This design was run with a modified .lib file in place of the original IHP SG13G2 PDK's. Gate delays, capacitances and power were changed (see the excerpt below), so these are not the results of the original IHP SG13G2. The PDK's .lef, .gds and wire RC files are unchanged.

## config.mk

```make
export PLATFORM = ihp-sg13g2
export DESIGN_NAME = disp_scan_driver_flat
export DESIGN_NICKNAME = d
export VERILOG_FILES = /design/src/rtl/disp_scan_driver_if.sv /design/src/rtl/disp_scan_driver.sv /design/src/flat_wrapper.sv
export SDC_FILE = /design/constraint.sdc
export NUM_CORES = 1
export LEC_CHECK = 0
export ABC_AREA = 1
export BUFFER_PORTS_ARGS = -buffer_cell sg13g2_buf_2
export CORE_ASPECT_RATIO = 0.75
export CORE_MARGIN = 22
export CORE_UTILIZATION = 28
export CTS_CLUSTER_SIZE = 8
export DETAILED_ROUTE_END_ITERATION = 10
export LIB_FILES = /design/modified/sg13g2_stdcell_typ_1p20V_25C.lib
export PLACE_DENSITY = 0.52
export SYNTH_ARGS = -nofsm -noshare
export SYNTH_HDL_FRONTEND = slang
export SYNTH_SLANG_ARGS = --single-unit
```

## constraint.sdc

```tcl
create_clock -name clk -period 3.1 [get_ports clk]
set_input_delay 0.62 -clock clk [delete_from_list [all_inputs] [get_ports clk]]
set_output_delay 0.62 -clock clk [all_outputs]
set_load 0.005 [all_outputs]
```

## src/rtl/disp_scan_driver_if.sv

```systemverilog
// Bundle between the scan driver and its host/segment-mux side.
// The host drives load/value/en; the driver returns the per-slot digit code and status.
interface disp_scan_driver_if;
   logic        load;
   logic [15:0] value;
   logic        en;
   logic [4:0]  data;
   logic [1:0]  sel;
   logic        frame_tick;
   logic        pending;

   modport master (
      output load, value, en,
      input  data, sel, frame_tick, pending
   );

   modport slave (
      input  load, value, en,
      output data, sel, frame_tick, pending
   );
endinterface

```

## src/rtl/disp_scan_driver.sv

```systemverilog
// Four-digit seven-segment scan driver with frame-synchronous double buffering.
// Optional feature: define LEADING_ZERO_BLANK_EN to blank leading zero digits 1..3.
module disp_scan_driver #(
   parameter int CLK_DIV = 50000
) (
   input  logic               clk,
   input  logic               rst_n,
   disp_scan_driver_if.slave  bus
);

   localparam int DIV_W = (CLK_DIV > 2) ? $clog2(CLK_DIV) : 1;
   localparam logic [DIV_W-1:0] DIV_LAST = DIV_W'(CLK_DIV - 1);

   logic [DIV_W-1:0] div_cnt;
   logic [1:0]       sel_q;
   logic [15:0]      shadow;
   logic [15:0]      active;
   logic             pending_q;
   logic [4:0]       data_q;
   logic             tick_q;

   logic             adv;
   logic             fb;
   logic [1:0]       sel_nxt;
   logic [15:0]      active_nxt;
   logic             pending_nxt;
   logic [4:0]       data_nxt;
   logic [3:0]       digit;
   logic             blank;

   assign adv     = (div_cnt == DIV_LAST);
   assign fb      = adv && (sel_q == 2'd3);
   assign sel_nxt = adv ? sel_q + 2'd1 : sel_q;

   // A load coinciding with the boundary commits the older shadow and stays pending.
   assign active_nxt  = (fb && pending_q) ? shadow : active;
   assign pending_nxt = bus.load ? 1'b1 : (fb ? 1'b0 : pending_q);

   always_comb begin
      digit    = 4'h0;
      blank    = 1'b0;
      data_nxt = 5'h1F;
      case (sel_nxt)
         2'd0:    digit = active_nxt[3:0];
         2'd1:    digit = active_nxt[7:4];
         2'd2:    digit = active_nxt[11:8];
         default: digit = active_nxt[15:12];
      endcase
`ifdef LEADING_ZERO_BLANK_EN
      case (sel_nxt)
         2'd1:    blank = (active_nxt[15:4] == 12'h000);
         2'd2:    blank = (active_nxt[15:8] == 8'h00);
         2'd3:    blank = (active_nxt[15:12] == 4'h0);
         default: blank = 1'b0;
      endcase
`else
      blank = 1'b0;
`endif
      if (bus.en && !blank) begin
         data_nxt = {1'b0, digit};
      end
   end

   always_ff @(posedge clk or negedge rst_n) begin
      if (!rst_n) begin
         div_cnt   <= '0;
         sel_q     <= 2'd0;
         shadow    <= 16'h0000;
         active    <= 16'h0000;
         pending_q <= 1'b0;
         data_q    <= 5'h00;
         tick_q    <= 1'b0;
      end else begin
         div_cnt   <= adv ? '0 : div_cnt + DIV_W'(1);
         sel_q     <= sel_nxt;
         if (bus.load) begin
            shadow <= bus.value;
         end
         active    <= active_nxt;
         pending_q <= pending_nxt;
         data_q    <= data_nxt;
         tick_q    <= fb;
      end
   end

   assign bus.sel        = sel_q;
   assign bus.data       = data_q;
   assign bus.pending    = pending_q;
   assign bus.frame_tick = tick_q;

endmodule

```

## src/flat_wrapper.sv

```systemverilog
// flat-port wrapper written by rule: the top's interface ports become plain ports
module disp_scan_driver_flat 
#(
   parameter int CLK_DIV = 50000
)
  (clk, rst_n, bus_load, bus_value, bus_en, bus_data, bus_sel, bus_frame_tick, bus_pending);
  disp_scan_driver_if bus_i ();
  input  logic clk;
  input  logic rst_n;
  input wire logic [$bits(bus_i.load)-1:0] bus_load;
  input wire logic [$bits(bus_i.value)-1:0] bus_value;
  input wire logic [$bits(bus_i.en)-1:0] bus_en;
  output wire logic [$bits(bus_i.data)-1:0] bus_data;
  output wire logic [$bits(bus_i.sel)-1:0] bus_sel;
  output wire logic [$bits(bus_i.frame_tick)-1:0] bus_frame_tick;
  output wire logic [$bits(bus_i.pending)-1:0] bus_pending;
  assign bus_i.load = bus_load;
  assign bus_i.value = bus_value;
  assign bus_i.en = bus_en;
  assign bus_data = bus_i.data;
  assign bus_sel = bus_i.sel;
  assign bus_frame_tick = bus_i.frame_tick;
  assign bus_pending = bus_i.pending;
  disp_scan_driver #(.CLK_DIV(CLK_DIV)) u_core (.clk(clk), .rst_n(rst_n), .bus(bus_i));
endmodule
```

## ihp-sg13g2_excerpts/config.mk

```make
# Excerpt of ihp-sg13g2/config.mk
# The design's config.mk overrides what is set with ?=.
export DONT_USE_CELLS += \
sg13g2_lgcp_1 \
sg13g2_sighold \
sg13g2_slgcp_1 \
sg13g2_dfrbp_2
export MIN_ROUTING_LAYER    ?= Metal2
export MAX_ROUTING_LAYER    ?= Metal5
```

## ihp-sg13g2_excerpts/tech.lef

```lef
# Excerpt of ihp-sg13g2/lef/sg13g2_tech.lef
LAYER Metal1
  TYPE ROUTING ;
  DIRECTION HORIZONTAL ;
  PITCH 0.42 ;
  WIDTH 0.16 ;
END Metal1
LAYER Metal2
  TYPE ROUTING ;
  DIRECTION VERTICAL ;
  PITCH 0.48 ;
  WIDTH 0.20 ;
END Metal2
LAYER Metal3
  TYPE ROUTING ;
  DIRECTION HORIZONTAL ;
  PITCH 0.42 ;
  WIDTH 0.20 ;
END Metal3
LAYER Metal4
  TYPE ROUTING ;
  DIRECTION VERTICAL ;
  PITCH 0.48 ;
  WIDTH 0.20 ;
END Metal4
LAYER Metal5
  TYPE ROUTING ;
  DIRECTION HORIZONTAL ;
  PITCH 0.42 ;
  WIDTH 0.20 ;
END Metal5
# Excerpt of ihp-sg13g2/lef/sg13g2_stdcell.lef
SITE CoreSite
  CLASS CORE ;
  SIZE 0.48 BY 3.78 ;
END CoreSite
```

## ihp-sg13g2_excerpts/setRC.tcl

```tcl
# Excerpt of ihp-sg13g2/setRC.tcl
# kohm/um and pF/um, for estimates until the routed wires are extracted.
set_layer_rc -layer Metal2 -resistance 2.53519E-03 -capacitance 1.69121E-04
set_layer_rc -layer Metal3 -resistance 1.54329E-03 -capacitance 1.82832E-04
set_layer_rc -layer Metal4 -resistance 6.31424E-04 -capacitance 1.66454E-04
set_layer_rc -layer Metal5 -resistance 6.84051E-04 -capacitance 8.57431E-05
set_wire_rc -signal -resistance 2.07259E-03 -capacitance 1.73072E-04
set_wire_rc -clock -resistance 2.48603E-03 -capacitance 1.44812E-04
```

## ihp-sg13g2_excerpts/modified/cells.lib

```liberty
/* Modified .lib (not the original IHP SG13G2 values) */
/* An excerpt, not the whole library; the values are the modified ones that the flow read. Cells:
   for some kinds of gate, the type with the most total area after synthesis of run 1. It also
   covers part of the worst setup path after synthesis of run 1. Delay tables are given for some
   arcs of that path, cut to the rows and columns near its slews and loads. Further tables are
   examples, with their first few index points only. Other cells, attributes and tables are omitted.
   */
/* /design/modified/sg13g2_stdcell_typ_1p20V_25C.lib (modified) */
library (sg13g2_stdcell_typ_1p20V_25C) {
  delay_model : table_lookup;
  capacitive_load_unit (1,pf);
  leakage_power_unit : "1pW";
  time_unit : "1ns";
  voltage_unit : "1V";
  nom_voltage : 1.2;
  power_lut_template (POWER_7x7ds1) {
    variable_1 : input_transition_time;
    variable_2 : total_output_net_capacitance;
  }
  lu_table_template (TIMING_DELAY_7x7ds1) {
    variable_1 : input_net_transition;
    variable_2 : total_output_net_capacitance;
  }
  power_lut_template (passive_POWER_7x1ds1) {
    variable_1 : input_transition_time;
  }
  cell (sg13g2_a21oi_1) {
    area : 9.072;
    cell_leakage_power : 113.332;
    pin (Y) {
      direction : "output";
      function : "!((A1*A2)+B1)";
      max_capacitance : 0.3;
      timing () {
        related_pin : "A1";
        timing_sense : negative_unate;
        timing_type : combinational;
        cell_rise (TIMING_DELAY_7x7ds1) {
          index_1 ("0.0186, 0.0966");
          index_2 ("0.001, 0.0234");
          values ( \
            "0.0806855, 0.307369", \
            "0.124954, 0.363199" \
          );
        }
      }
    }
    pin (A1) {
      direction : "input";
      capacitance : 0.00340573;
      rise_capacitance : 0.00337409;
      fall_capacitance : 0.00343737;
    }
    pin (A2) {
      direction : "input";
      capacitance : 0.00344592;
      rise_capacitance : 0.00349828;
      fall_capacitance : 0.00339357;
    }
    pin (B1) {
      direction : "input";
      capacitance : 0.00325247;
      rise_capacitance : 0.00333214;
      fall_capacitance : 0.0031728;
    }
  }
  cell (sg13g2_buf_1) {
    area : 7.2576;
    cell_leakage_power : 70.6029;
    pin (X) {
      direction : "output";
      function : "A";
      max_capacitance : 0.3;
    }
    pin (A) {
      direction : "input";
      capacitance : 0.00291977;
      rise_capacitance : 0.00295762;
      fall_capacitance : 0.00288192;
    }
  }
  cell (sg13g2_buf_2) {
    area : 9.072;
    pin (X) {
      direction : "output";
      function : "A";
      max_capacitance : 0.6;
      timing () {
        related_pin : "A";
        timing_sense : positive_unate;
        timing_type : combinational;
        cell_rise (TIMING_DELAY_7x7ds1) {
          index_1 ("0.0966, 0.174, 0.3294");
          index_2 ("0.001, 0.0468");
          values ( \
            "0.0869628, 0.153192", \
            "0.109492, 0.177099", \
            "0.142097, 0.213637" \
          );
        }
      }
    }
    pin (A) {
      direction : "input";
      capacitance : 0.00337885;
      rise_capacitance : 0.00343527;
      fall_capacitance : 0.00332242;
    }
  }
  cell (sg13g2_dfrbpq_1) {
    area : 48.9888;
    cell_leakage_power : 413.518;
    pin (Q) {
      direction : "output";
      function : "IQ";
      max_capacitance : 0.3;
      timing () {
        related_pin : "CLK";
        timing_sense : non_unate;
        timing_type : rising_edge;
        cell_rise (TIMING_DELAY_7x7ds1) {
          index_1 ("0.0186, 0.0966");
          index_2 ("0.001, 0.0234");
          values ( \
            "0.279798, 0.396585", \
            "0.347051, 0.464867" \
          );
        }
      }
    }
    pin (CLK) {
      direction : "input";
      capacitance : 0.00335131;
      rise_capacitance : 0.00359291;
      fall_capacitance : 0.00306944;
      internal_power () {
        rise_power (passive_POWER_7x1ds1) {
          index_1 ("0.0186, 0.0966");
          values ( \
            "0.00950025, 0.00916803" \
          );
        }
      }
    }
    pin (D) {
      direction : "input";
      capacitance : 0.00171774;
      rise_capacitance : 0.00170553;
      fall_capacitance : 0.00172996;
    }
    pin (RESET_B) {
      direction : "input";
      capacitance : 0.00615486;
      rise_capacitance : 0.00616687;
      fall_capacitance : 0.00614484;
    }
    ff (IQ,IQN) {
      clear : "RESET_B'";
      clocked_on : "CLK";
      next_state : "D";
    }
  }
  cell (sg13g2_inv_1) {
    area : 5.4432;
    cell_leakage_power : 67.4134;
    pin (Y) {
      direction : "output";
      function : "!(A)";
      max_capacitance : 0.3;
      timing () {
        related_pin : "A";
        timing_sense : negative_unate;
        timing_type : combinational;
        cell_fall (TIMING_DELAY_7x7ds1) {
          index_1 ("0.0186, 0.0966, 0.174");
          index_2 ("0.001, 0.0234, 0.039");
          values ( \
            "0.0286327, 0.103893, 0.153516", \
            "0.0571452, 0.169704, 0.223894", \
            "0.0725858, 0.218729, 0.282488" \
          );
        }
      }
      internal_power () {
        related_pin : "A";
        rise_power (POWER_7x7ds1) {
          index_1 ("0.0186, 0.0966, 0.174");
          index_2 ("0.001, 0.0234");
          values ( \
            "0.0013058, 0.00167918", \
            "0.00130541, 0.00147133", \
            "0.0014632, 0.00142343" \
          );
        }
      }
    }
    pin (A) {
      direction : "input";
      capacitance : 0.00298215;
      rise_capacitance : 0.00303597;
      fall_capacitance : 0.00292834;
    }
  }
  cell (sg13g2_mux2_1) {
    area : 18.144;
    cell_leakage_power : 177.364;
    pin (X) {
      direction : "output";
      function : "(!S*A0)+(S*A1)";
      max_capacitance : 0.3;
      timing () {
        related_pin : "A0";
        timing_sense : positive_unate;
        timing_type : combinational;
        cell_rise (TIMING_DELAY_7x7ds1) {
          index_1 ("0.0186, 0.0966");
          index_2 ("0.001, 0.0234, 0.039");
          values ( \
            "0.0878716, 0.166418, 0.21579", \
            "0.127371, 0.206288, 0.255768" \
          );
        }
      }
    }
    pin (A0) {
      direction : "input";
      capacitance : 0.00364252;
      rise_capacitance : 0.00369814;
      fall_capacitance : 0.00358688;
    }
    pin (A1) {
      direction : "input";
      capacitance : 0.00377884;
      rise_capacitance : 0.00383424;
      fall_capacitance : 0.00372344;
    }
    pin (S) {
      direction : "input";
      capacitance : 0.00661591;
      rise_capacitance : 0.00667653;
      fall_capacitance : 0.00655528;
    }
  }
  cell (sg13g2_nand2_1) {
    area : 7.2576;
    cell_leakage_power : 94.2449;
    pin (Y) {
      direction : "output";
      function : "!(A*B)";
      max_capacitance : 0.3;
      timing () {
        related_pin : "A";
        timing_sense : negative_unate;
        timing_type : combinational;
        cell_fall (TIMING_DELAY_7x7ds1) {
          index_1 ("0.0186, 0.0966, 0.174");
          index_2 ("0.001, 0.0234");
          values ( \
            "0.0515553, 0.212283", \
            "0.0905124, 0.283174", \
            "0.112471, 0.344049" \
          );
        }
      }
    }
    pin (A) {
      direction : "input";
      capacitance : 0.00349198;
      rise_capacitance : 0.00354244;
      fall_capacitance : 0.00344151;
    }
    pin (B) {
      direction : "input";
      capacitance : 0.00360353;
      rise_capacitance : 0.0037462;
      fall_capacitance : 0.00346084;
    }
  }
  cell (sg13g2_nor2_1) {
    area : 7.2576;
    cell_leakage_power : 78.7773;
    pin (Y) {
      direction : "output";
      function : "!(A+B)";
      max_capacitance : 0.3;
      internal_power () {
        related_pin : "B";
        rise_power (POWER_7x7ds1) {
          index_1 ("0.0186, 0.0966");
          index_2 ("0.001, 0.0234");
          values ( \
            "0.00180351, 0.00214083", \
            "0.00173615, 0.00193633" \
          );
        }
      }
    }
    pin (A) {
      direction : "input";
      capacitance : 0.0031319;
      rise_capacitance : 0.00310255;
      fall_capacitance : 0.00316126;
    }
    pin (B) {
      direction : "input";
      capacitance : 0.00300663;
      rise_capacitance : 0.00308255;
      fall_capacitance : 0.0029307;
    }
  }
  cell (sg13g2_nor2b_1) {
    area : 9.072;
    pin (Y) {
      direction : "output";
      function : "!(A+!B_N)";
      max_capacitance : 0.3;
      timing () {
        related_pin : "A";
        timing_sense : negative_unate;
        timing_type : combinational;
        cell_fall (TIMING_DELAY_7x7ds1) {
          index_1 ("0.0186, 0.0966");
          index_2 ("0.001, 0.0234, 0.039");
          values ( \
            "0.0253633, 0.0855065, 0.125525", \
            "0.0499719, 0.138954, 0.182448" \
          );
        }
      }
    }
    pin (A) {
      direction : "input";
      capacitance : 0.00301118;
      rise_capacitance : 0.0030873;
      fall_capacitance : 0.00293507;
    }
    pin (B_N) {
      direction : "input";
      capacitance : 0.00233391;
      rise_capacitance : 0.00236501;
      fall_capacitance : 0.00230281;
    }
  }
  cell (sg13g2_nor3_2) {
    area : 16.3296;
    pin (Y) {
      direction : "output";
      function : "!(A+B+C)";
      max_capacitance : 0.6;
      timing () {
        related_pin : "C";
        timing_sense : negative_unate;
        timing_type : combinational;
        cell_rise (TIMING_DELAY_7x7ds1) {
          index_1 ("0.174, 0.3294");
          index_2 ("0.001, 0.0468, 0.078");
          values ( \
            "0.0971977, 0.3636, 0.523556", \
            "0.11993, 0.432457, 0.597267" \
          );
        }
      }
    }
    pin (A) {
      direction : "input";
      capacitance : 0.00593248;
      rise_capacitance : 0.00586473;
      fall_capacitance : 0.00600023;
    }
    pin (B) {
      direction : "input";
      capacitance : 0.00592435;
      rise_capacitance : 0.00592265;
      fall_capacitance : 0.00592604;
    }
    pin (C) {
      direction : "input";
      capacitance : 0.00573901;
      rise_capacitance : 0.00591544;
      fall_capacitance : 0.00556256;
    }
  }
  cell (sg13g2_nor4_2) {
    area : 21.7728;
    pin (Y) {
      direction : "output";
      function : "!(A+B+C+D)";
      max_capacitance : 0.6;
      timing () {
        related_pin : "A";
        timing_sense : negative_unate;
        timing_type : combinational;
        cell_rise (TIMING_DELAY_7x7ds1) {
          index_1 ("0.0186, 0.0966, 0.174");
          index_2 ("0.001, 0.0468");
          values ( \
            "0.128997, 0.447892", \
            "0.158526, 0.478059", \
            "0.177844, 0.500719" \
          );
        }
      }
    }
    pin (A) {
      direction : "input";
      capacitance : 0.00593165;
      rise_capacitance : 0.00586312;
      fall_capacitance : 0.00600016;
    }
    pin (B) {
      direction : "input";
      capacitance : 0.00588867;
      rise_capacitance : 0.0058708;
      fall_capacitance : 0.00590654;
    }
    pin (C) {
      direction : "input";
      capacitance : 0.00584222;
      rise_capacitance : 0.00587115;
      fall_capacitance : 0.00581329;
    }
    pin (D) {
      direction : "input";
      capacitance : 0.00569999;
      rise_capacitance : 0.00589024;
      fall_capacitance : 0.00550974;
    }
  }
  cell (sg13g2_o21ai_1) {
    area : 9.072;
    cell_leakage_power : 145.636;
    pin (Y) {
      direction : "output";
      function : "!((A1+A2)*B1)";
      max_capacitance : 0.3;
      timing () {
        related_pin : "A1";
        timing_sense : negative_unate;
        timing_type : combinational;
        cell_rise (TIMING_DELAY_7x7ds1) {
          index_1 ("0.0186, 0.0966, 0.174");
          index_2 ("0.001, 0.0234");
          values ( \
            "0.118978, 0.398056", \
            "0.16972, 0.455737", \
            "0.202714, 0.505102" \
          );
        }
      }
    }
    pin (A1) {
      direction : "input";
      capacitance : 0.00404586;
      rise_capacitance : 0.00415702;
      fall_capacitance : 0.0039347;
    }
    pin (A2) {
      direction : "input";
      capacitance : 0.00400872;
      rise_capacitance : 0.00423305;
      fall_capacitance : 0.00378439;
    }
    pin (B1) {
      direction : "input";
      capacitance : 0.00385156;
      rise_capacitance : 0.00395954;
      fall_capacitance : 0.00374357;
    }
  }
  cell (sg13g2_xnor2_1) {
    area : 14.5152;
    cell_leakage_power : 173.343;
    pin (Y) {
      direction : "output";
      function : "!(A^B)";
      max_capacitance : 0.3;
      timing () {
        related_pin : "A";
        timing_sense : non_unate;
        timing_type : combinational;
        cell_rise (TIMING_DELAY_7x7ds1) {
          index_1 ("0.0186, 0.0966, 0.174");
          index_2 ("0.001, 0.0234, 0.039");
          values ( \
            "0.0647314, 0.221834, 0.328853", \
            "0.097506, 0.260114, 0.367566", \
            "0.117866, 0.293177, 0.401557" \
          );
        }
      }
    }
    pin (A) {
      direction : "input";
      capacitance : 0.00652128;
      rise_capacitance : 0.00655978;
      fall_capacitance : 0.00648278;
    }
    pin (B) {
      direction : "input";
      capacitance : 0.00590244;
      rise_capacitance : 0.00592715;
      fall_capacitance : 0.00587773;
    }
  }
}
```

(results with the modified .lib)
======== Cells and area after synthesis of run 1, for the excerpt's cell types ========
cells by type
  cell                          count  area of all instances (um2)
  dfrbpq_1                      57     2792.4
  nor2_1                        45     326.6
  inv_1                         48     261.3
  nor2b_1                       27     244.9
  mux2_1                        8      145.2
  nand2_1                       18     130.6
  xnor2_1                       8      116.1
  o21ai_1                       8      72.6
  nor3_2                        3      49.0
  nor4_2                        2      43.5
  a21oi_1                       4      36.3
  buf_1                         3      21.8
  buf_2                         2      18.1
  types not in the excerpt (8)  28     281.2
  all cells                     261    4539.6

======== Worst setup path after synthesis of run 1, arc by arc ========
OpenSTA, ideal clock, no wires.
start of the path
  kind .................................... register to register
  clock arrival at the launching flip-flop .. 0.0000 ns
arcs
  cell      pins    edges       input slew (ns)  fanout  load capacitance (pF)  cell delay (ns)  arrival at the output (ns)
  dfrbpq_1  CLK->Q  rise->rise  0.0000           4       0.0166                 0.3448           0.3448
  nand3_1   C->Y    rise->fall  0.1378           2       0.0115                 0.2741           0.6190
  nor2_2    B->Y    fall->rise  0.2200           2       0.0061                 0.1057           0.7247
  inv_1     A->Y    rise->fall  0.0881           1       0.0060                 0.0783           0.8030
  nor4_2    A->Y    fall->rise  0.0544           8       0.0283                 0.3330           1.1360
  nand2_2   A->Y    rise->fall  0.3518           8       0.0280                 0.3252           1.4612
  nor3_2    C->Y    fall->rise  0.2541           8       0.0280                 0.2798           1.7409
  buf_2     A->X    rise->rise  0.2705           10      0.0309                 0.1754           1.9164
  nor2b_1   A->Y    rise->fall  0.0737           1       0.0060                 0.0608           1.9772
  nor2_2    A->Y    fall->rise  0.0422           2       0.0061                 0.0722           2.0494
  nor2_1    B->Y    rise->fall  0.0548           1       0.0029                 0.0431           2.0925
  nor3_1    C->Y    fall->rise  0.0466           1       0.0035                 0.1008           2.1933
  nand2_1   A->Y    rise->fall  0.1020           1       0.0017                 0.0984           2.2917
end of the path
  data arrival time ....................... 2.2917 ns
  data required time ...................... 2.8593 ns
  slack ................................... 0.5676 ns

(results with the modified .lib)
==> results of run 1 <==
per-stage QoR:
stage | worst slack [ps] | std cells
finish | 351.0 | 324
global route | 48.24 | 324
CTS | 269.7 | 324
detailed placement | 298.1 | 300
global placement | 411.0 | 300
floorplan | 567.6 | 261
final cells by class:
| type | count | area [µm²] |
|---|---|---|
| sequential | 57 | 2792 |
| inverter | 49 | 268.5 |
| timing repair buffer | 44 | 373.8 |
| multi-input combinational | 150 | 1442 |
| fill | 993 | 9856 |
| clock buffer | 24 | 812.9 |
cell usage in the layout, fill, tap and decap left out:
cell / synthesis / final
buf_16: 0 / 16
buf_8: 0 / 1
nand2_2: 1 / 2
inv_2: 1 / 1
nor3_2: 3 / 3
o21ai_1: 8 / 8
mux2_1: 8 / 8
nand4_1: 3 / 3
nor4_1: 5 / 5
nor2b_1: 27 / 27
buf_2: 2 / 37
inv_1: 48 / 48
nand2_1: 18 / 17
nor3_1: 11 / 11
nor4_2: 2 / 2
nor2_2: 4 / 4
dfrbpq_1: 57 / 57
nand3_1: 2 / 2
xnor2_1: 8 / 8
xor2_1: 1 / 1
nor2_1: 45 / 45
a21oi_1: 4 / 4
buf_1: 3 / 14
power groups by stage:
stage / Combinational, mW / Sequential, mW / Clock, mW
after global placement: 0.0473 / 0.878 / 0
after detailed placement: 0.0477 / 0.879 / 0
after CTS: 0.0480 / 0.872 / 0.991
after floorplan: 0.0211 / 0.877 / 0
final: 0.0464 / 0.872 / 0.977
after global routing: 0.0519 / 0.873 / 1.02
routing by layer:
layer	global-route usage, %	vias up	wire length, µm
Metal1	-	973	-
Metal2	7.670	736	3326
Metal3	6.606	6	3759
Metal4	0	0	18
Metal5	0	-	0
final timing paths:
| check | startpoint | cells after the start | end | slack, ps |
|---|---|---|---|---|
| setup / recovery | u_core.div_cnt[0] | 10 | u_core.div_cnt[15] | 350 |
| hold / removal | u_core.div_cnt[3] | 1 | u_core.div_cnt[3] | 490 |
| setup reg to reg | u_core.div_cnt[0] | 10 | u_core.div_cnt[15] | 350 |
| hold reg to reg | u_core.div_cnt[3] | 1 | u_core.div_cnt[3] | 490 |
| max in group asynchronous | rst_n | 4 | u_core.bus.frame_tick | 1670 |
| min in group asynchronous | rst_n | 1 | u_core.shadow[7] | 650 |
registers in the layout (all words and copies together) (netlist names):
| register | flops |
|---|---|
| u_core.div_cnt | 16 |
| u_core.bus.pending | 1 |
| u_core.bus.frame_tick | 1 |
| u_core.bus.sel | 2 |
| u_core.shadow | 16 |
| u_core.bus.data | 5 |
| u_core.active | 16 |
worst reg2reg max path: stages (launching register included):
cell      delay (ps)
dfrbpq_1         390
nand2_1          240
nor4_2           260
nand2_1          210
nor4_1           350
nand2_2          250
nor3_2           210
nand2_1          220
nor3_1           190
nor2b_1           80
nor3_1           110
cell families (layout without fill, tap and decap cells):
| family | Yosys count | count (layout) |
|---|---|---|
| muxes | 8 | 8 |
| xor gates and xnor gates | 9 | 9 |
| AOI/OAI and AO/OA | 12 | 12 |
| buffers and inverters | 54 | 117 |
| DFF | 57 | 57 |
| and+or+nand+nor | 121 | 121 |
==> impl_metrics.tcl, run 1 <==
set metrics [dict create \
    via_per_inst 5.293 \
    io_pins 29 \
    fin_total_pwr_mw 1.895 \
    numCtsBuffers 17 \
    drv_fanout 1 \
    finalWeightedCongestion 0.4907 \
    grt_start_max_net_pins 17 \
    yosys_warnings 1 \
    hpwl_um 5442 \
    combPwrFrac_pct 2.4 \
    crit_top_cell "nand2_1" \
    criticalPathCategory "reg2reg" \
    p_seq_share_pct 46.0 \
    nNetsFinal 339 \
    cts_buffer_depth 2 \
    cp-end-kind "flip-flop" \
    cts_resized 0 \
    rsz0062_at_grt "false" \
    portBuffers 28 \
    power_switching_share_pct 19.54 \
    synth_common_cells "dfrbpq_1 (57), inv_1 (48), nor2_1 (45)" \
    clock_latency_ps 310 \
    final_util_pct 36.60 \
    place_area_mm2 0.004873 \
    synth_flop_cell "dfrbpq_1" \
    synth-compound-area-share_pct 2.398 \
    vias 1715 \
    path_max_fanout 4 \
    drc 0 \
    hold_buffers 0 \
    synth_seq_cells 57 \
    worst-path-buf-inv 0 \
    setup_viol 0 \
    rows 28 \
    antenna_cells 0 \
    grt_pass1_wl_um 11330 \
    syn_nets 281 \
    status "complete, but fails checks" \
    cts-root-buf "buf_8" \
    finalInstanceArea_mm2 0.005690 \
    cts_sinks 57 \
    start_kind "flip-flop" \
    ant_nets 0 \
    cts_setup_buffers 0 \
    syn-cell-area_mm2 0.004540 \
    ys_seq_area_share_pct 61.51 \
    synth_top_area_cell "dfrbpq_1" \
    max_freq_mhz 363.8 \
    wire_per_inst_um 21.93 \
    synth_area_leaders "dfrbpq_1 (62%), nor2_1 (7.2%), inv_1 (5.8%)" \
    taps 0 \
    ir_worst_vdd_mv 11.78 \
    synth_top_area_share_pct 61.51 \
    gr-total-overflow 0 \
    htree_levels 4 \
    cp_slowest_cell "dfrbpq_1" \
    cpPeakStageDelay_ps 390 \
    core_mm2 0.01555 \
    ys_types 21 \
    cp_top_family "simple AND/OR/NAND/NOR gates" \
    drive_gt1_share_pct 20.37 \
    drt_first_pass_iters 4 \
    violations "fanout limit" \
    cts_tree "done" \
    max_slew_margin_pct 84.41 \
    worst_pin_slew_ps 390.9 \
    timing.final.crit_share_pct 88.68 \
    pwr-share-clk_pct 51.6 \
    synth_comb_area_leader "simple AND/OR/NAND/NOR gates" \
    arrival_ps 2810 \
    die_area_mm2 0.02947 \
    wl_um 7104 \
    grt_pass1_vias 1918 \
    synthCells 261 \
    clock_skew_ps 9.193 \
    synthSimpleGateAreaFrac_pct 23.22 \
    maxCapViolCount 0 \
    finalMaxSlewViolations 0 \
    p_sw_uw 370.4 \
    yosysMostFrequentCell "dfrbpq_1" \
    hp-class "reg2reg" \
    finalHoldViolations 0 \
    grt_usage_pct 3.547 \
    p_int_mw 1.524 \
    syn-mean-instance-area_um2 17.39 \
    fp.dieW_um 191.0 \
    fin_crit_ps 2749 \
    clkTransAtPathRegs_ps 30 \
    drtIter0Drc 55 \
    leakagePower_nw 789.2 \
    antenna_found_initial 0 \
    cp.required_ps 3160 \
    whs_ps 486.3 \
    start_util_pct 29.20 \
    synth.mux.area_fraction_pct 3.197 \
    area_growth_pct 25.34 \
    synth-xor-area-share_pct 2.878 \
    power_density_mw_per_mm2 333.1 \
    die_h_um 154.3 \
    crit_chain "nand2_1, nor4_2, nand2_1, nor4_1, nand2_2, nor3_2, nand2_1, nor3_1, nor2b_1, nor3_1" \
    fin_tns_setup_ps 0 \
]
Note: power is estimated with default switching activity, not from simulation.
==> inputs of run 2 (changes only) <==
Settings changed: BUFFER_PORTS_ARGS -buffer_cell sg13g2_buf_2 to -buffer_cell sg13g2_buf_1.
(results with the modified .lib)
==> impl_metrics.tcl, run 2 (synthesis results as in run 1) <==
set metrics [dict create \
    p_sw_uw 363.7 \
    hold_buffers 0 \
    reg2reg_depth 10 \
    fin_total_pwr_mw 1.886 \
    cts_setup_buffers 0 \
    hpwl_um 5339 \
    status "complete, but fails checks" \
    fin_tns_setup_ps 0 \
    cp-end-kind "flip-flop" \
    core_mm2 0.01555 \
    hp-class "reg2reg" \
    layout_common_cells "dfrbpq_1 (57), inv_1 (48), nor2_1 (45), buf_1 (45), nor2b_1 (27)" \
    maxCapViolCount 0 \
    power_density_mw_per_mm2 333.6 \
    finalWeightedCongestion 0.4907 \
    clock_skew_ps 6.128 \
    cpPeakStageDelay_ps 390 \
    min_from "u_core.div_cnt[3]" \
    layout_commonest_cell "dfrbpq_1" \
    finalMaxSlewViolations 0 \
    nNetsFinal 340 \
    wl_um 7206 \
    ir_worst_vdd_mv 6.056 \
    max_slew_margin_pct 88.38 \
    leakagePower_nw 789.0 \
    setup_viol 0 \
    worst_pin_slew_ps 291.3 \
    area_growth_pct 24.54 \
    cts-root-buf "buf_8" \
    rsz0062_at_grt "false" \
    cp_slowest_cell "dfrbpq_1" \
    grt_pass1_wl_um 11320 \
    place_area_mm2 0.004826 \
    die_h_um 154.3 \
    cp.required_ps 3160 \
    taps 0 \
    path_max_fanout 4 \
    portBuffers 28 \
    cp_top_family "simple AND/OR/NAND/NOR gates" \
    worst-path-buf-inv 0 \
    p_seq_share_pct 46.2 \
    reg2reg_slack_ps 440 \
    htree_levels 4 \
    criticalPathCategory "reg2reg" \
    hold_path_depth 1 \
    wl_metal4_um 13 \
    drive_gt1_share_pct 11.38 \
    routedLengthmetal2_um 3351 \
    cts_sinks 57 \
    drt_first_pass_iters 4 \
    drtIter0Drc 51 \
    vias 1728 \
    io_pins 29 \
    start_kind "flip-flop" \
    power_switching_share_pct 19.29 \
    ant_nets 0 \
    grt_pass1_vias 1930 \
    finalInstanceArea_mm2 0.005654 \
    die_area_mm2 0.02947 \
    r2r_start "u_core.div_cnt[0]" \
    cts_buffer_depth 2 \
    largestRegisters "u_core.active: 16 flops, u_core.div_cnt: 16 flops, u_core.shadow: 16 flops" \
    max_freq_mhz 376.1 \
    final_util_pct 36.37 \
    grt_usage_pct 3.557 \
    wire_per_inst_um 22.17 \
    p_int_mw 1.522 \
    via_per_inst 5.317 \
    rows 28 \
    clkTransAtPathRegs_ps 30 \
    pwr-share-clk_pct 51.5 \
    antenna_found_initial 0 \
    drc 0 \
    finalHoldViolations 0 \
    numCtsBuffers 17 \
    timing.final.crit_share_pct 85.78 \
    crit_chain "nand2_1, nor4_2, nand2_1, nor4_2, nand2_2, nor3_2, nand2_1, nor3_1, nor2b_1, nor3_1" \
    antenna_cells 0 \
    wl_metal3_um 3840 \
    fp.dieW_um 191.0 \
    grt_start_max_net_pins 17 \
    violations "fanout limit" \
    drv_fanout 1 \
    fin_crit_ps 2659 \
    cts_tree "done" \
    arrival_ps 2720 \
    routed.top_layer "Metal4" \
    clock_latency_ps 300 \
    start_util_pct 29.20 \
    combPwrFrac_pct 2.3 \
    crit_top_cell "nand2_1" \
    r2r-end "u_core.div_cnt[15]" \
    gr-total-overflow 0 \
    hold_end "u_core.div_cnt[3]" \
]
[run 2: changes by cell type in the layout (fill, tap and decap cells not counted), sizes merged]
cell,before,now
buf,68,69
[run 2: how the worst max path moves through the flow]
stage                      startpoint  depth (start not counted)                 end  slack (ps)
floorplan           u_core.div_cnt[0]                         12  u_core.bus.data[1]         570
global placement    u_core.div_cnt[0]                         10  u_core.div_cnt[15]         410
detailed placement  u_core.div_cnt[0]                         10  u_core.div_cnt[15]         250
CTS                 u_core.div_cnt[0]                         10  u_core.div_cnt[15]         230
global route        u_core.div_cnt[0]                         10  u_core.div_cnt[15]         150
finish              u_core.div_cnt[0]                         10  u_core.div_cnt[15]         440
[run 2: worst reg2reg max path, stage by stage, from the launching register on]
cell,delay [ps]
dfrbpq_1,390
nand2_1,230
nor4_2,270
nand2_1,260
nor4_2,230
nand2_2,210
nor3_2,210
nand2_1,230
nor3_1,190
nor2b_1,80
nor3_1,110
[run 2: area by class of cell]
class | count | area (µm²)
Clock buffer | 24 | 812.9
Fill cell | 1000 | 9892
Inverter | 49 | 268.5
Multi-Input combinational cell | 150 | 1453
Sequential cell | 57 | 2792
Timing Repair Buffer | 45 | 326.6
[run 2: what timing repair did]
action,in CTS,in global routing
gates resized for setup,0,2
hold endpoints to repair,0,0
setup endpoints to repair,0,2
[run 2: power by group through the flow]
| stage | Clock (mW) | Combinational (mW) | Sequential [mW] |
|---|---|---|---|
| after floorplan | 0 | 0.0211 | 0.877 |
| after global placement | 0 | 0.0448 | 0.878 |
| after detailed placement | 0 | 0.0454 | 0.878 |
| after CTS | 0.987 | 0.0456 | 0.871 |
| after global routing | 1.02 | 0.0494 | 0.872 |
| final | 0.971 | 0.0441 | 0.871 |
[run 2: metal layers]
layer	vias to the layer above	global-route usage (%)
Metal5	-	0
Metal2	751	7.258
Metal3	4	6.958
Metal4	0	0
Metal1	973	-
[run 2: stage by stage]
step / worst slack [ps] / std cells / hold WS, ps
6_report: 440.8 / 325 / 498.0
5_1_grt: 150.1 / 325 / 524.7
4_1_cts: 228.4 / 325 / 502.0
3_5_place_dp: 254.3 / 301 / 489.3
3_3_place_gp: 408.5 / 301 / 486.0
2_1_floorplan: 567.6 / 261 / 457.3
==> inputs of run 3 (changes only) <==
Settings changed: CORE_MARGIN 22 to not set.
Clock period 3.1 ns to 2.9 ns, I/O delays scaled along.
(results with the modified .lib)
==> impl_metrics.tcl, run 3 (synthesis results as in run 1) <==
set metrics [dict create \
    status "complete, but fails checks" \
    wl_metal4_um 18 \
    p_seq_share_pct 45.9 \
    grt_pass1_vias 1919 \
    drive_gt1_share_pct 11.93 \
    wl_metal3_um 3938 \
    max_slew_margin_pct 86.61 \
    maxCapViolCount 0 \
    path_max_fanout 8 \
    clock_latency_ps 300 \
    cts_tree "done" \
    start_util_pct 29.30 \
    core_mm2 0.01550 \
    die_h_um 145.3 \
    cp-end-kind "flip-flop" \
    taps 0 \
    clkTransAtPathRegs_ps 30 \
    nNetsFinal 342 \
    arrival_ps 2610 \
    criticalPathCategory "reg2reg" \
    multi_input_area_mm2 0.001453 \
    finalMaxSlewViolations 0 \
    start_kind "flip-flop" \
    numCtsBuffers 17 \
    fin_tns_setup_ps 0 \
    power_density_mw_per_mm2 357.6 \
    drt_first_pass_iters 3 \
    grt_usage_pct 4.117 \
    grt_start_max_net_pins 17 \
    cts_resized 0 \
    ff_latch_area_mm2 0.002792 \
    wl_um 7263 \
    antenna_found_initial 0 \
    pwr-share-clk_pct 51.7 \
    p_int_mw 1.627 \
    drc 0 \
    fin_crit_ps 2552 \
    dp_slack_ps 165.8 \
    setup_ws_ps 348.3 \
    gr-total-overflow 0 \
    worst-path-buf-inv 2 \
    cp.required_ps 2960 \
    hpwl_um 5539 \
    die_area_mm2 0.02644 \
    worst_pin_slew_ps 335.7 \
    drv_fanout 1 \
    wire_per_inst_um 22.21 \
    max_freq_mhz 391.9 \
    power_switching_share_pct 19.74 \
    portBuffers 28 \
    p_sw_uw 400.3 \
    cts-root-buf "buf_8" \
    crit_chain "nand3_1, nor2_2, inv_1, nor4_2, nand2_2, nor3_2, buf_1, nor2b_1, nor2_1, nor2_1, nor3_1, nand2_1" \
    clock_skew_ps 4.115 \
    fp.dieW_um 182.0 \
    cp_slowest_cell "dfrbpq_1" \
    cts_sinks 57 \
    crit_top_cell "nor2_1" \
    io_pins 29 \
    area_growth_pct 24.94 \
    grt_pass1_wl_um 11740 \
    combPwrFrac_pct 2.4 \
    timing.final.crit_share_pct 87.99 \
    violations "fanout limit" \
    finalWeightedCongestion 0.4841 \
    ir_worst_vdd_mv 5.797 \
    hold_buffers 0 \
    antenna_cells 0 \
    rsz0062_at_grt "false" \
    finalHoldViolations 0 \
    layout_commonest_cell "dfrbpq_1" \
    drtIter0Drc 63 \
    cts_buffer_depth 2 \
    fill_cells 995 \
    htree_levels 4 \
    leakagePower_nw 784.7 \
    rows 28 \
    cpPeakStageDelay_ps 390 \
    layout_common_cells "dfrbpq_1 (57), inv_1 (48), nor2_1 (45), buf_1 (45), nor2b_1 (27)" \
    cts_setup_buffers 0 \
    cp_top_family "simple AND/OR/NAND/NOR gates" \
    routedLengthmetal2_um 3306 \
    setup_viol 0 \
    largestRegisters "u_core.active: 16 flops, u_core.div_cnt: 16 flops, u_core.shadow: 16 flops" \
    ant_nets 0 \
    hp-class "in2reg" \
    via_per_inst 5.318 \
    vias 1739 \
]
==> run 3: cell types whose count changed in the layout (fill, tap and decap cells not counted), sizes merged <==
cell,change
buf,+2
==> run 3: per-layer routing <==
metal,vias to the layer above,part of all wire [%],track usage (%)
Metal3,5,54,8.093
Metal4,0,0.25,0
Metal2,759,46,8.323
Metal1,975,-,-
Metal5,-,0,0
==> run 3: area by class of cell <==
cell class,instances,share of cell area (%)
clock buffers,24,14.33
flip-flops and latches,57,49.23
inverters,49,4.734
multi-input cells,150,25.62
repair buffers,47,6.078
==> run 3: final timing paths <==
kind,from,endpoint,slack (ps),depth (start not counted)
max in group asynchronous,rst_n,u_core.shadow[7],1610,4
worst max register to register,u_core.div_cnt[0],u_core.bus.data[1],350,12
worst min-delay path,bus_value[2],u_core.shadow[2],510,2
min in group asynchronous,rst_n,u_core.shadow[8],660,1
worst min register to register,u_core.div_cnt[10],u_core.div_cnt[10],520,1
worst max-delay path,u_core.div_cnt[0],u_core.bus.data[1],350,12
==> run 3: metrics by stage <==
step	utilization [%]	hold WS [ps]	total power, mW	cells	instance area, µm²
after global routing	36.60	496.8	2.087	327	5672
after floorplan	-	457.3	0.9603	261	4540
after global placement	31.26	495.8	0.9884	303	4844
final	36.60	507.9	2.028	327	5672
after CTS	36.51	487.7	2.044	327	5657
after detailed placement	31.26	504.0	0.9885	303	4844
==> run 3: power by group through the flow <==
stage                     sequential [mW]  combinational, mW  clock [mW]
after floorplan                     0.938             0.0226           0
after detailed placement            0.939             0.0495           0
after global routing                0.934             0.0543        1.10
final                               0.932             0.0479        1.05
after global placement              0.940             0.0487           0
after CTS                           0.932             0.0497        1.06
